[src/rtl/pcileech_board_pkg.sv]
// Shared types for the PCILeech board controller: LED drive modes, reset FSM states
// and the counter-width helper used by every saturating counter.
package pcileech_board_pkg;

    typedef enum logic [1:0] {
        LED_OFF   = 2'd0,
        LED_ON    = 2'd1,
        LED_BLINK = 2'd2,
        LED_ACT   = 2'd3
    } led_mode_t;

    typedef enum logic [1:0] {
        RST_ACTIVE = 2'd0,
        RST_HOLD   = 2'd1,
        RUN        = 2'd2
    } rst_state_t;

    function automatic int unsigned cnt_width(input int unsigned max_val);
        return (max_val < 1) ? 1 : $clog2(max_val + 1);
    endfunction

endpackage

[src/rtl/pcileech_debounce.sv]
// Single-button debouncer: 2-FF synchroniser on the active-low pin, stability counter,
// debounced level (1 = pressed) and a one-cycle pulse on each accepted press.
module pcileech_debounce
    import pcileech_board_pkg::*;
#(
    parameter int unsigned DEBOUNCE_CYCLES = 1000000
) (
    input  logic clk,
    input  logic rst_n,
    input  logic btn_n,
    output logic btn_level,
    output logic btn_press
);

    localparam int unsigned CW = cnt_width(DEBOUNCE_CYCLES);
    localparam logic [CW-1:0] CNT_LAST = CW'(DEBOUNCE_CYCLES - 1);

    logic          sync1;
    logic          sync2;
    logic [CW-1:0] cnt;
    logic          pressed;

    assign pressed = ~sync2;

    always_ff @(posedge clk) begin
        if (!rst_n) begin
            sync1     <= 1'b1;
            sync2     <= 1'b1;
            cnt       <= '0;
            btn_level <= 1'b0;
            btn_press <= 1'b0;
        end else begin
            sync1     <= btn_n;
            sync2     <= sync1;
            btn_press <= 1'b0;
            if (pressed == btn_level) begin
                cnt <= '0;
            end else if (cnt >= CNT_LAST) begin
                // Final mismatching cycle: accept the new level; pulse only on press.
                btn_level <= pressed;
                btn_press <= pressed;
                cnt       <= '0;
            end else begin
                cnt <= cnt + CW'(1);
            end
        end
    end

endmodule

[src/rtl/pcileech_board_ctl.sv]
// Board button/reset/LED controller: debounced buttons, held system reset, per-LED modes.
// Optional macro PCILEECH_BOARD_CTL_PERST_EN adds pcie_perst_n as an extra reset source.
module pcileech_board_ctl
    import pcileech_board_pkg::*;
#(
    parameter int unsigned NUM_BTN         = 2,
    parameter int unsigned NUM_LED         = 2,
    parameter int unsigned RST_BTN_IDX     = 1,
    parameter int unsigned DEBOUNCE_CYCLES = 1000000,
    parameter int unsigned RST_HOLD_CYCLES = 1024,
    parameter int unsigned BLINK_CYCLES    = 25000000,
    parameter int unsigned ACT_STRETCH     = 5000000
) (
    input  logic                 clk,
    input  logic                 rst_n,
    input  logic [NUM_BTN-1:0]   btn_n,
    output logic [NUM_BTN-1:0]   btn_level,
    output logic [NUM_BTN-1:0]   btn_press,
    output logic                 sys_rst,
    input  logic [2*NUM_LED-1:0] led_mode,
    input  logic [NUM_LED-1:0]   led_act,
`ifdef PCILEECH_BOARD_CTL_PERST_EN
    input  logic                 pcie_perst_n,
`endif
    output logic [NUM_LED-1:0]   led_out
);

    localparam int unsigned HW = cnt_width(RST_HOLD_CYCLES);
    localparam int unsigned BW = cnt_width(BLINK_CYCLES);
    localparam int unsigned SW = cnt_width(ACT_STRETCH);

    localparam logic [HW-1:0] HOLD_LOAD    = HW'(RST_HOLD_CYCLES);
    localparam logic [BW-1:0] BLINK_LAST   = BW'(BLINK_CYCLES - 1);
    localparam logic [SW-1:0] STRETCH_LOAD = SW'(ACT_STRETCH);

    for (genvar i = 0; i < NUM_BTN; i++) begin : g_btn
        pcileech_debounce #(
            .DEBOUNCE_CYCLES(DEBOUNCE_CYCLES)
        ) u_debounce (
            .clk       (clk),
            .rst_n     (rst_n),
            .btn_n     (btn_n[i]),
            .btn_level (btn_level[i]),
            .btn_press (btn_press[i])
        );
    end

    logic perst_src;
`ifdef PCILEECH_BOARD_CTL_PERST_EN
    logic perst_sync1;
    logic perst_sync2;

    always_ff @(posedge clk) begin
        if (!rst_n) begin
            perst_sync1 <= 1'b1;
            perst_sync2 <= 1'b1;
        end else begin
            perst_sync1 <= pcie_perst_n;
            perst_sync2 <= perst_sync1;
        end
    end
    assign perst_src = ~perst_sync2;
`else
    assign perst_src = 1'b0;
`endif

    logic rst_src;
    assign rst_src = btn_level[RST_BTN_IDX] | perst_src;

    rst_state_t    rst_state;
    logic [HW-1:0] hold_cnt;

    // rst_n is itself a source, so the reset branch doubles as the RST_ACTIVE entry.
    always_ff @(posedge clk) begin
        if (!rst_n || rst_src) begin
            rst_state <= RST_ACTIVE;
            hold_cnt  <= HOLD_LOAD;
            sys_rst   <= 1'b1;
        end else begin
            case (rst_state)
                RST_ACTIVE: begin
                    rst_state <= RST_HOLD;
                    hold_cnt  <= HOLD_LOAD;
                    sys_rst   <= 1'b1;
                end
                RST_HOLD: begin
                    if (hold_cnt <= HW'(1)) begin
                        rst_state <= RUN;
                        sys_rst   <= 1'b0;
                    end else begin
                        hold_cnt <= hold_cnt - HW'(1);
                        sys_rst  <= 1'b1;
                    end
                end
                RUN: begin
                    sys_rst <= 1'b0;
                end
                default: begin
                    rst_state <= RST_ACTIVE;
                    hold_cnt  <= HOLD_LOAD;
                    sys_rst   <= 1'b1;
                end
            endcase
        end
    end

    logic [BW-1:0] blink_cnt;
    logic          blink_phase;

    always_ff @(posedge clk) begin
        if (!rst_n) begin
            blink_cnt   <= '0;
            blink_phase <= 1'b0;
        end else if (blink_cnt >= BLINK_LAST) begin
            blink_cnt   <= '0;
            blink_phase <= ~blink_phase;
        end else begin
            blink_cnt <= blink_cnt + BW'(1);
        end
    end

    for (genvar i = 0; i < NUM_LED; i++) begin : g_led
        logic [SW-1:0] act_cnt;
        logic          led_q;

        always_ff @(posedge clk) begin
            if (!rst_n) begin
                act_cnt <= '0;
                led_q   <= 1'b0;
            end else begin
                if (led_act[i]) begin
                    act_cnt <= STRETCH_LOAD;
                end else if (act_cnt != '0) begin
                    act_cnt <= act_cnt - SW'(1);
                end
                case (led_mode_t'(led_mode[2*i +: 2]))
                    LED_OFF:   led_q <= 1'b0;
                    LED_ON:    led_q <= 1'b1;
                    LED_BLINK: led_q <= blink_phase;
                    LED_ACT:   led_q <= (act_cnt != '0);
                    default:   led_q <= 1'b0;
                endcase
            end
        end

        assign led_out[i] = led_q;
    end

endmodule
[config.mk]
export PLATFORM = ihp-sg13g2
export DESIGN_NAME = pcileech_board_ctl
export DESIGN_NICKNAME = d
export VERILOG_FILES = /design/src/rtl/pcileech_board_pkg.sv /design/src/rtl/pcileech_debounce.sv /design/src/rtl/pcileech_board_ctl.sv
export SDC_FILE = /design/constraint.sdc
export NUM_CORES = 1
export LEC_CHECK = 0
export ABC_AREA = 1
export ABC_CLOCK_PERIOD_IN_PS = 2100
export BUFFER_PORTS_ARGS = -buffer_cell sg13g2_buf_2
export CAP_MARGIN = 20
export CORE_MARGIN = 25
export CORE_UTILIZATION = 35
export CTS_CLUSTER_DIAMETER = 100
export DETAILED_ROUTE_END_ITERATION = 8
export GPL_ROUTABILITY_DRIVEN = 0
export GPL_TIMING_DRIVEN = 1
export HOLD_SLACK_MARGIN = 0.02
export SETUP_SLACK_MARGIN = 0.3
export SLEW_MARGIN = 25
export SYNTH_ARGS = -nofsm -noshare
export SYNTH_HDL_FRONTEND = slang
export SYNTH_HIERARCHICAL = 1
export SYNTH_SLANG_ARGS = --single-unit
[constraint.sdc]
create_clock -name clk -period 2.1 [get_ports clk]
set_input_delay 0.63 -clock clk [delete_from_list [all_inputs] [get_ports clk]]
set_output_delay 0.63 -clock clk [all_outputs]
set_load 0.005 [all_outputs]
==> summary.md, run 1 <==
| Metric | Value |
|---|---|
| Fmax achieved | 572 MHz |
| Worst flop-to-flop path endpoint | g_btn[1].u_debounce/cnt[18] |
| Final min period | 1.75 ns |
| CTS buffer count | 49 |
| Crit path max-delay family | simple AND/OR/NAND/NOR gates |
| R2R cell count | 9 |
| Switching power | 1.23 mW |
| Number of hold buffers added after cts | 0 |
| Average size of a mapped cell | 15.8 µm² |
| Initial Util | 35.5% |
| Clock network fraction of total power | 43.5% |
| Worst min path class | reg -> reg |
| Clk pin slew, worst setup/hold paths | 0.02 ns |
| Synth cell types | 29 |
| Worst Skew | 0.00687 ns |
| Xor/xnor share of the synthesized area | 3.09% |
| IO buf count | 16 |
| Arrival time at the worst endpoint | 2.00 ns |
| Most frequent cells in the layout | tiehi (136), dfrbpq_1 (135), inv_1 (114), nor2_1 (104), nand2_1 (82) |
| H-Tree Depth | 5 |
| Critical Path Source | g_btn[1].u_debounce/cnt[1] |
| Post-synthesis simple-gate area fraction | 26.9% |
| Post-detail-place hpwl | 11.9 mm |
| Gate Count Post-Synth | 743 |
| Cell Area, Synth | 0.0117 mm² |
| Crit path capture | g_btn[1].u_debounce/cnt[18] |
| Max incr delay on CP | 0.25 ns |
| Antenna-violating nets left | 0 |
| Wire per inst | 17.1 µm |
| Clk sinks | 136 |
| Non-Filler Instances | 998 |
| Initial antenna violation count | 0 |
| Deepest clock path buffer count | 3 |
| Share of cells above drive strength 1 | 10.2% |
| Internal power | 6.09 mW |
| Maxcap violations | 0 |
| Fin. Hold Viols | 0 |
| Setup Slack @ Placement | 0.207 ns |
| IO Pins | 17 |
| Worst path cell trace | nand3_1, nor3_2, nand4_1, nor3_2, nand4_1, nor3_2, nand3_1, nand2_1, nor2b_2 |
| Diode count | 0 |
| Gate power share | 5.9% |
| Synth Register Bits | 136 |
| Placed Instances | 902 |
| Slew Limit Fails | 0 |
| Routed wire length | 17.0 mm |
| First drt pass iteration count | 4 |
| Unrepaired setup endpoints after global routing | true |
| First-pass GRT wire length | 27.9 mm |
| Main synth FF type | dfrbpq_1 |
| Vias per cell | 5.06 |
| Post-synthesis compound-gate area fraction | 6.83% |
| Largest net degree at the start of global routing | 17 |
| RR Startpoint | g_btn[1].u_debounce/cnt[1] |
| Grt total ovfl | 0 |
| Max-fanout violation count | 1 |
| Site Rows | 48 |
| Clk root buf | buf_8 |
| Setup crit end kind | flip-flop |
| Final setup violation count | 0 |
| Die width | 233 µm |
| Leading cell type in the layout, fill and taps excluded | tiehi |
| Synth top area share | 56.8% |
| WP depth | 9 |
| Vias in the first global route | 4952 |
| Reg2reg setup slack | 0.35 ns |
| Setup TNS | 0 ns |
| Largest family of logic cells by synthesized area | simple AND/OR/NAND/NOR gates |
| CP Buf/Inv Count | 0 |
| Die Y | 233 µm |
| Req. time, crit path | 2.35 ns |
| Maximum VDD drop | 9170 µV |
| Most frequent CP cell | nor3_2 |
| Worst setup SP type | flip-flop |
| Max-slew headroom | 89.7% |
| P_leak | 1210 nW |
| CTS tree | built |
| Power share of the sequential group | 50.6% |
| Worst Path Max Fanout | 4 |
| Mux contribution to synthesized area | 0% |
| PwrDens | 493 mW/mm² |
| Crit Path Class | reg -> reg |
| Crit-path slowest cell | nand4_1 |
| Die footprint | 0.0543 mm² |
| N_taps | 0 |
| Sw Ratio | 16.8% |
| Fin crit share | 83.2% |
| Status | finished with violations |
| Worst-margin pin slew | 0.259 ns |
| Number of DRC markers in iteration 0 | 136 |
| Drc violations | 0 |
| Core ar. | 0.0331 mm² |
| Worst setup margin | 0.352 ns |
| Via count | 5050 |
| Register area share after synthesis | 56.8% |
| Worst-skew pair later-pin latency | 0.37 ns |
| Area contributors post-synth | dfrbpq_1 (57%), nor3_1 (6.6%), nor2_1 (6.5%) |
| Violated checks | fanout limit |
| YS warnings | 5 |
| GRT Total Usage | 4.27% |
| Synth-to-layout area growth | 26.4% |
| Leading area contributor after synthesis | dfrbpq_1 |
| Total Nets Final | 1002 |
## cell families after synthesis
kind of cell	Yosys count
buffers and inverters	126
other	3
AND/OR/NAND/NOR	366
XOR/XNOR	25
flip-flops	136
AO/OA/AOI/OAI	87
## state kept, by name, summed over array words and instances, names as in the netlist
signal,count
g_led.act_cnt,46
g_btn.u_debounce/cnt,40
blink_cnt,25
hold_cnt,11
g_btn.u_debounce/btn_level,2
g_btn.u_debounce/btn_press,2
g_btn.u_debounce/sync1,2
g_btn.u_debounce/sync2,2
g_led.led_q,2
rst_state,2
blink_phase,1
sys_rst,1
## routing by layer
metal | wire (µm) | share of wire [%] | track usage (%) | vias up
Metal1 | - | - | - | 2895
Metal2 | 9690 | 57 | 10.8 | 2078
Metal3 | 6970 | 41 | 6.62 | 77
Metal4 | 390 | 2.3 | 0.0881 | 0
Metal5 | 0 | 0 | 0 | -
## synth_stat cells, types with 5 or more instances
| master | number |
|---|---|
| xnor2_1 | 14 |
| nand2b_1 | 10 |
| nor2b_1 | 15 |
| nor3_1 | 85 |
| inv_1 | 108 |
| nand4_1 | 14 |
| o21ai_1 | 38 |
| nor2_1 | 105 |
| nor4_1 | 7 |
| and2_1 | 7 |
| dfrbpq_1 | 136 |
| a21oi_1 | 45 |
| xor2_1 | 11 |
| nand2_1 | 82 |
| buf_2 | 5 |
| buf_1 | 11 |
| nor3_2 | 11 |
| nand3_1 | 18 |
## area by class of cell
cell class | instances | area [µm²]
multi-input combinational | 478 | 4360
inverter | 109 | 602
clock inverter | 8 | 43.5
sequential | 136 | 6660
fill | 2003 | 18300
tie | 136 | 987
timing repair buffer | 82 | 679
clock buffer | 49 | 1500
## repair_timing
action	in CTS	in global routing
pin swaps	4	27
setup buffers	4	35
resized for setup	1	16
setup endpoints to repair	17	60
## stage by stage
| step | area (µm²) | hold WS [ns] | utilization [%] | total power [mW] |
|---|---|---|---|---|
| 5_1_grt | 14800 | 0.275 | 44.8 | 7.59 |
| 3_3_place_gp | 12900 | 0.263 | 39.1 | 4.13 |
| 4_1_cts | 14500 | 0.268 | 43.8 | 7.36 |
| 2_1_floorplan | 12700 | 0.251 | - | 4.05 |
| 3_5_place_dp | 12900 | 0.259 | 39.1 | 4.14 |
| 6_report | 14800 | 0.264 | 44.8 | 7.32 |
## power groups by stage
stage,logic [mW],clock network [mW],registers (mW)
after floorplan,0.327,0,3.72
after global placement,0.403,0,3.73
after detailed placement,0.409,0,3.73
after CTS,0.414,3.24,3.71
after global routing,0.488,3.39,3.72
final,0.430,3.18,3.71
## how the worst min path moves through the flow
stage | cells past startpoint | slack, ns | to | start
after global routing | 1 | 0.28 | g_btn[1].u_debounce/sync2 | g_btn[1].u_debounce/sync1
final | 1 | 0.26 | g_led[1].act_cnt[0] | g_led[1].act_cnt[0]
after floorplan | 1 | 0.25 | g_led[1].act_cnt[0] | g_led[1].act_cnt[0]
after CTS | 1 | 0.27 | g_btn[1].u_debounce/sync2 | g_btn[1].u_debounce/sync1
after global placement | 1 | 0.26 | g_led[1].act_cnt[0] | g_led[1].act_cnt[0]
after detailed placement | 1 | 0.26 | g_btn[1].u_debounce/sync2 | g_btn[1].u_debounce/sync1
No activity file was read; power rests on OpenSTA's default activity.
==> inputs of run 2 (changes only) <==
Settings changed: ABC_CLOCK_PERIOD_IN_PS 2100 to 1500.
Clock period 2.1 ns to 1.5 ns, I/O delays scaled along.
==> run 2 against run 1 <==
Worst hold slack lost 0.026 ns. Clock power rose by 42%. Utilization up 8.8 points. Total power grew 47%. Worst setup slack lost 0.62 ns. The run ends with fanout limit, setup timing unresolved. Non-clock buffer count grew 166. Flip-flop and latch count is the same. Sequential share of layout area is 7.2 points lower.
==> summary.md, run 2 (synthesized netlist as in run 1, its figures left out) <==
| Metric | Value |
|---|---|
| Status | finished with violations |
| Violated checks | fanout limit, setup timing |
| Vias per cell | 4.92 (-2.7%) |
| Max-fanout violation count | 1 (unchanged) |
| Number of hold buffers added after cts | 0 (unchanged) |
| Fillers | 1751 (-13%) |
| R2R cell count | 19 (+10) |
| Critical Path Source | g_led[0].act_cnt[0] |
| GRT Max-Usage Layer | Metal2 |
| Routed wire length | 20.6 mm (+21%) |
| Worst Path Max Fanout | 2 (-2) |
| Req. time, crit path | 1.75 ns (-0.60 ns) |
| H-Tree Depth | 5 (unchanged) |
| Leading cell type in the layout, fill and taps excluded | buf_1 |
| Worst min path class | in -> reg |
| Unrepaired setup endpoints after global routing | true |
| Initial antenna violation count | 0 (unchanged) |
| Diode count | 0 (unchanged) |
| Synth-to-layout area growth | 51.2% |
| Deepest clock path buffer count | 3 (unchanged) |
| Reg2reg setup slack | -0.27 ns (-0.62 ns) |
| Clk sinks | 136 (unchanged) |
| Drc violations | 0 (unchanged) |
| Antenna-violating nets left | 0 (unchanged) |
| Share of cells above drive strength 1 | 31.3% (+21 points) |
| Die footprint | 0.0543 mm² (unchanged) |
| Final min period | 1.77 ns (+0.0215 ns) |
| Worst Skew | 0.00993 ns (+0.00305 ns) |
| Fmax achieved | 565 MHz (-1.2%) |
| Fin crit share | 118% (+35 points) |
| P_leak | 1090 nW (-9.8%) |
| Metal4 Resource Use GR | 0% (-0.088 points) |
| Top reg by flops | g_led.act_cnt |
| Crit Path Class | reg -> reg |
| Area after DPL | 0.0135 mm² (+4.5%) |
| Clk pin slew, worst setup/hold paths | 0.02 ns (about the same) |
| Largest net degree at the start of global routing | 17 (unchanged) |
| Grt total ovfl | 0 (unchanged) |
| Site Rows | 48 (unchanged) |
| Die Y | 233 µm (unchanged) |
| Total Nets Final | 1168 (+17%) |
| First-pass GRT wire length | 32.3 mm (+16%) |
| First drt pass iteration count | 4 (unchanged) |
| Max-slew headroom | 89.8% (+0.12 points) |
| Most frequent cells in the layout | buf_1 (167), tiehi (136), dfrbpq_1 (120), inv_1 (97), nor3_2 (87) |
| Die width | 233 µm (unchanged) |
| IO buf count | 16 (unchanged) |
| Register Area | 0.00669 mm² (+0.41%) |
| Vias in the first global route | 5779 (+17%) |
| Hold Path Depth | 2 (+1) |
| Wire per inst | 17.6 µm (+3.3%) |
| Clk root buf | buf_8 |
| IO Pins | 17 (unchanged) |
| Arrival time at the worst endpoint | 2.02 ns (+0.02 ns) |
| Setup Slack @ Placement | -0.118 ns (-0.325 ns) |
| Setup crit end kind | flip-flop |
| Area of the multi-input gates | 0.00530 mm² (+22%) |
| Max reg flops | 46 (unchanged) |
| Crit path capture | g_led[0].act_cnt[5] |
| Worst-skew pair later-pin latency | 0.37 ns (about the same) |
| Final setup violation count | 47 (+47) |
| Via count | 5750 (+14%) |
| Post-detail-place hpwl | 11.9 mm (about the same) |
| Slew Limit Fails | 0 (unchanged) |
| Core ar. | 0.0331 mm² (unchanged) |
| Worst setup SP type | flip-flop |
| CTS buffer count | 49 (unchanged) |
| GRT Metal2 Usage | 12.9% (+2.0 points) |
| Worst setup margin | -0.270 ns (-0.622 ns) |
| RR Startpoint | g_led[0].act_cnt[0] |
| Initial Util | 35.5% (unchanged) |
| Worst flop-to-flop path endpoint | g_led[0].act_cnt[5] |
| Maximum VDD drop | 7160 µV (-22%) |
| Design area | 0.0177 mm² (+20%) |
| Maxcap violations | 0 (unchanged) |
| Fin. Hold Viols | 0 (unchanged) |
| GRT Total Usage | 4.91% (+0.64 points) |
| Worst-margin pin slew | 0.256 ns (-0.00302 ns) |
| Number of DRC markers in iteration 0 | 234 (+72%) |
| Metal3 usage | 7.35% (+0.73 points) |
| Biggest regs | g_led.act_cnt (46), g_btn.u_debounce/cnt (40), blink_cnt (25) |
| N_taps | 0 (unchanged) |
| PwrDens | 606 mW/mm² (+23%) |
| CTS tree | built |
==> run 2: cell types whose count changed in the layout (fill, tap and decap cells not counted), moves of 32 or more <==
cell / change
buf_1: +109
buf_2: +37
nand2_1: -38
nand2_2: +38
nor2_1: -32
nor2_2: +32
nor3_1: -71
nor3_2: +71
==> run 2: metrics by stage <==
| step | setup TNS, ns | hold slack, ns | cells | power (mW) | util, % |
|---|---|---|---|---|---|
| finish | -5.47 | 0.238 | 1168 | 10.8 | 53.6 |
| global placement | -0.402 | 0.254 | 937 | 5.86 | 40.8 |
| global route | -13.13 | 0.202 | 1168 | 11.1 | 53.6 |
| CTS | -0.346 | 0.211 | 1131 | 10.7 | 51.6 |
| floorplan | -4.56 | 0.247 | 876 | 5.72 | - |
| detailed placement | -1.26 | 0.259 | 937 | 5.87 | 40.8 |
==> run 2: final cells by class <==
cell class                 instances  share of cell area (%)
clock buffer                      53                    8.64
tie                              136                    5.56
sequential                       136                    37.7
inverter                         109                    3.73
timing repair buffer             248                    14.2
multi-input combinational        478                    29.9
clock inverter                     8                   0.245
==> run 2: repair_timing <==
item | in CTS | in global routing
gates resized for setup | 172 | 75
setup buffers | 133 | 37
cloned | 0 | 0
endpoints found under the setup margin | 127 | 134
pin swaps | 59 | 56
==> run 2: power by group <==
group          total, mW  switching, mW  internal [mW]
sequential          5.21         0.0822           5.12
combinational       1.02          0.538          0.485
clock               4.52           1.32           3.20
total               10.8           1.94           8.81
==> run 2: worst min-delay path by stage <==
stage                               startpoint                    endpoint  slack, ns
floorplan           g_btn[0].u_debounce/cnt[0]  g_btn[0].u_debounce/cnt[0]       0.25
global placement    g_btn[0].u_debounce/cnt[0]  g_btn[0].u_debounce/cnt[0]       0.25
detailed placement  g_btn[0].u_debounce/cnt[0]  g_btn[0].u_debounce/cnt[0]       0.26
CTS                                   btn_n[0]   g_btn[0].u_debounce/sync1       0.21
global route                          btn_n[0]   g_btn[0].u_debounce/sync1       0.20
finish                                btn_n[1]   g_btn[1].u_debounce/sync1       0.24
==> run 2: per-layer routing <==
metal   wire, µm  vias to the layer above
Metal3      7730                      111
Metal1         -                     3230
Metal2     12300                     2409
Metal4       613                        0
Metal5         0                        -
==> run 2: worst max-delay path: stages (launching register included) <==
cell and delay (ns):
dfrbpq_2 0.18, nor2_2 0.06, nand3_1 0.16, buf_1 0.11
buf_1 0.06, buf_1 0.06, buf_1 0.06, buf_2 0.07
buf_1 0.07, buf_1 0.07, buf_1 0.07, buf_1 0.07
buf_1 0.07, buf_1 0.06, buf_1 0.07, buf_1 0.07
buf_2 0.08, o21ai_1 0.11, and2_1 0.12, nor3_2 0.03
==> inputs of run 3 (changes only) <==
Settings changed: SYNTH_HIERARCHICAL 1 to unset.
==> run 3 against run 2 <==
The flow still finishes with violations (fanout limit, setup timing). Total power about the same. Utilization rose by 3.7 points. Clock skew grew 0.0059 ns. Via count up 6.1%. Final area is 4.4% higher. Clock-buffer cell count fell by 3. Largest cell class unchanged. Largest power group unchanged.
==> summary.md, run 3 <==
| Metric | Value |
|---|---|
| Clk root buf | buf_8 |
| Slew Limit Fails | 0 (unchanged) |
| Register Area | 0.00669 mm² (about the same) |
| Clk pin slew, worst setup/hold paths | 0.03 ns (about the same) |
| Gate power share | 10.2% (+0.7 points) |
| Unrepaired setup endpoints after global routing | true |
| Hold Path Depth | 2 (unchanged) |
| Design area | 0.0185 mm² (+4.4%) |
| Gate Count Post-Synth | 733 (-1.3%) |
| Placed Instances | 940 (+0.32%) |
| CP Buf/Inv Count | 14 (unchanged) |
| IO Pins | 17 (unchanged) |
| Drc violations | 0 (unchanged) |
| Initial Util | 36.2% (+0.69 points) |
| Antenna-violating nets left | 0 (unchanged) |
| Worst Hold End | g_btn[0].u_debounce.sync1 |
| Area after DPL | 0.0135 mm² (+0.19%) |
| Worst-skew pair later-pin latency | 0.38 ns (about the same) |
| Fmax achieved | 582 MHz (+3.0%) |
| Hold Crit Start | btn_n[0] |
| Max-fanout violation count | 1 (unchanged) |
| Crit-path slowest cell | dfrbpq_2 |
| Via count | 6100 (+6.1%) |
| Worst flop-to-flop path endpoint | g_led[0].act_cnt[7] |
| Synth cell types | 29 (unchanged) |
| Fin crit share | 115% (-3.4 points) |
| Most frequent CP cell | buf_8 |
| First drt pass iteration count | 4 (unchanged) |
| WL Metal3 | 7.93 mm (+2.6%) |
| Maximum VDD drop | 11500 µV (+60%) |
| Number of DRC markers in iteration 0 | 262 (+12%) |
| Area of the multi-input gates | 0.00536 mm² (+0.99%) |
| Wire per inst | 18.5 µm (+5.0%) |
| Most frequent cells in the layout | buf_1 (236), tiehi (136), dfrbpq_1 (123), inv_1 (91), nor3_2 (80) |
| Fillers | 1619 (-7.5%) |
| Top routing layer used | Metal4 |
| Vias per cell | 4.90 (-0.47%) |
| Crit Path Class | reg -> reg |
| Clock network fraction of total power | 42.0% (about the same) |
| Worst Skew | 0.0158 ns (+0.00586 ns) |
| R2R cell count | 20 (+1) |
| Main synth FF type | dfrbpq_1 |
| Register area share after synthesis | 57.0% (+0.25 points) |
| Biggest regs | g_led.act_cnt (46), g_btn.u_debounce.cnt (40), blink_cnt (25) |
| Die width | 233 µm (-0.17%) |
| Area contributors post-synth | dfrbpq_1 (57%), nor3_1 (6.5%), nor2_1 (6.3%) |
| H-Tree Depth | 5 (unchanged) |
| Share of cells above drive strength 1 | 33.5% (+2.2 points) |
| PnR Total Power | 10.8 mW (about the same) |
| First-pass GRT wire length | 35.5 mm (+9.8%) |
| Grt total ovfl | 0 (unchanged) |
| Sw Ratio | 18.0% (-0.022 points) |
| Deepest clock path buffer count | 3 (unchanged) |
| YS warnings | 1 (-4) |
| Power share of the sequential group | 47.8% (-0.6 points) |
| Status | finished with violations |
| CTS tree | built |
| Worst setup margin | -0.219 ns (+0.0508 ns) |
| Synth Register Bits | 136 (unchanged) |
| Leading cell type in the layout, fill and taps excluded | buf_1 |
| Max reg flops | 46 (unchanged) |
| Diode count | 0 (unchanged) |
| Die footprint | 0.0542 mm² (-0.34%) |
| Wl on Metal2 | 14.1 mm (+15%) |
| Maxcap violations | 0 (unchanged) |
| Synth-to-layout area growth | 58.5% |
| Non-Filler Instances | 1245 (+6.6%) |
| Leading area contributor after synthesis | dfrbpq_1 |
| Worst Path Max Fanout | 2 (unchanged) |
| Largest net degree at the start of global routing | 17 (unchanged) |
| Site Rows | 47 (-2.1%) |
| Core ar. | 0.0323 mm² (-2.3%) |
| Total Nets Final | 1248 (+6.8%) |
| Clk sinks | 136 (unchanged) |
| Switching power | 1.94 mW (-0.12%) |
| Setup crit end kind | flip-flop |
| GRT Total Usage | 5.43% (+0.52 points) |
| Arrival time at the worst endpoint | 1.98 ns (-0.04 ns) |
| Top reg by flops | g_led.act_cnt |
| WL Metal4 | 1.01 mm (+64%) |
| Cell Area, Synth | 0.0117 mm² (-0.43%) |
| Vias in the first global route | 6102 (+5.6%) |
| Worst min path class | in -> reg |
| Crit path max-delay family | buffers and inverters |
| Initial antenna violation count | 0 (unchanged) |
| Violated checks | fanout limit, setup timing |
| Fin. Hold Viols | 0 (unchanged) |
| Req. time, crit path | 1.76 ns (about the same) |
| Most common cell in the netlist | dfrbpq_1 |
| Synth top area share | 57.0% (+0.25 points) |
| RR Startpoint | g_led[0].act_cnt[0] |
| CTS buffer count | 49 (unchanged) |
| P_leak | 1020 nW (-6.9%) |
| IO buf count | 16 (unchanged) |
| Final min period | 1.72 ns (-0.0508 ns) |
| PwrDens | 581 mW/mm² (-4.2%) |
| Max-slew headroom | 90.6% (+0.87 points) |
| Routed wire length | 23.1 mm (+12%) |
| Top cells by count, synth | dfrbpq_1 (136), nor2_1 (102), inv_1 (98) |
| Worst path cell trace | nor2_2, nand3_1, nor2b_2, nand2b_2, buf_2, buf_8, buf_8, buf_8, buf_8, buf_8, buf_8, buf_8, buf_2, buf_1, buf_1, buf_1, buf_2, buf_2, nand2_2, a21oi_2 |
| Average size of a mapped cell | 15.9 µm² (+0.93%) |
| Die Y | 233 µm (-0.17%) |
| Reg2reg setup slack | -0.22 ns (+0.05 ns) |
| N_taps | 0 (unchanged) |
| Max incr delay on CP | 0.18 ns (about the same) |
| Final setup violation count | 75 (+60%) |
| Worst setup SP type | flip-flop |
| Internal power | 8.81 mW (about the same) |
| Worst-margin pin slew | 0.234 ns (-0.0218 ns) |
| Post-detail-place hpwl | 12.0 mm (+0.42%) |
==> run 3: metal layers <==
metal,vias to the layer above,track usage [%]
Metal1,3347,-
Metal2,2627,15.0
Metal3,126,7.19
Metal4,0,0.472
Metal5,-,0
==> run 3: power groups by stage <==
stage | Sequential (mW) | Clock [mW] | Combinational, mW
2_1_floorplan | 5.16 | 0 | 0.466
3_3_place_gp | 5.17 | 0 | 0.588
3_5_place_dp | 5.17 | 0 | 0.591
4_1_cts | 5.13 | 4.57 | 0.881
5_1_grt | 5.15 | 4.77 | 1.20
6_report | 5.14 | 4.52 | 1.09
==> run 3: layout make-up <==
type                       count  share of cell area, %
clock buffer                  50                   8.16
sequential                   136                   36.1
multi-input combinational    476                   28.9
inverter                     100                   3.38
timing repair buffer         339                   17.9
tie                          136                   5.33
clock inverter                 8                  0.235
==> run 3: through the flow <==
step	hold slack (ns)	utilization, %	TNS (ns)	setup slack (ns)
floorplan	0.245	-	-4.27	-0.183
global placement	0.258	41.9	-0.391	-0.0748
detailed placement	0.258	41.9	-0.718	-0.0965
CTS	0.234	54.4	-0.0137	-0.00415
global route	0.233	57.3	-17.74	-0.303
finish	0.246	57.3	-7.79	-0.219
==> run 3: timing repair <==
action | 4_1_cts | 5_1_grt
setup endpoints to repair | 132 | 133
resized for setup | 167 | 118
hold endpoints to repair | 0 | 0
hold buffers | 0 | 0
setup buffers | 203 | 44
pin swaps | 86 | 89
==> run 3: worst reg2reg max path: stages (launching register included) <==
cell and delay (ns):
dfrbpq_2 0.18, nor2_2 0.06, nand3_1 0.12, nor2b_2 0.09
nand2b_2 0.06, buf_2 0.09, buf_8 0.08, buf_8 0.07
buf_8 0.07, buf_8 0.07, buf_8 0.07, buf_8 0.07
buf_8 0.07, buf_2 0.07, buf_1 0.06, buf_1 0.07
buf_1 0.06, buf_2 0.08, buf_2 0.07, nand2_2 0.04
a21oi_2 0.06
==> run 3: kinds of logic (layout without fill, tap and decap cells) <==
logic type,after synthesis,in the layout,share of synthesized area [%]
simple gates,372,372,27.2
flops,136,136,57.0
buf+inv,120,497,6.19
compound gates,75,75,5.95
xor+xnor,29,29,3.60
other cells,1,136,0.0621
==> run 3: how the worst max path moves through the flow <==
stage | start | end | slack [ns] | cells after the start
CTS | g_led[0].act_cnt[1] | g_led[0].act_cnt[7] | -0.004 | 20
global placement | hold_cnt[1] | hold_cnt[2] | -0.07 | 15
detailed placement | hold_cnt[1] | hold_cnt[3] | -0.1 | 15
finish | g_led[0].act_cnt[0] | g_led[0].act_cnt[7] | -0.22 | 20
global route | g_led[0].act_cnt[0] | g_led[0].act_cnt[7] | -0.30 | 20
floorplan | g_led[0].act_cnt[0] | g_led[0].act_cnt[14] | -0.18 | 15
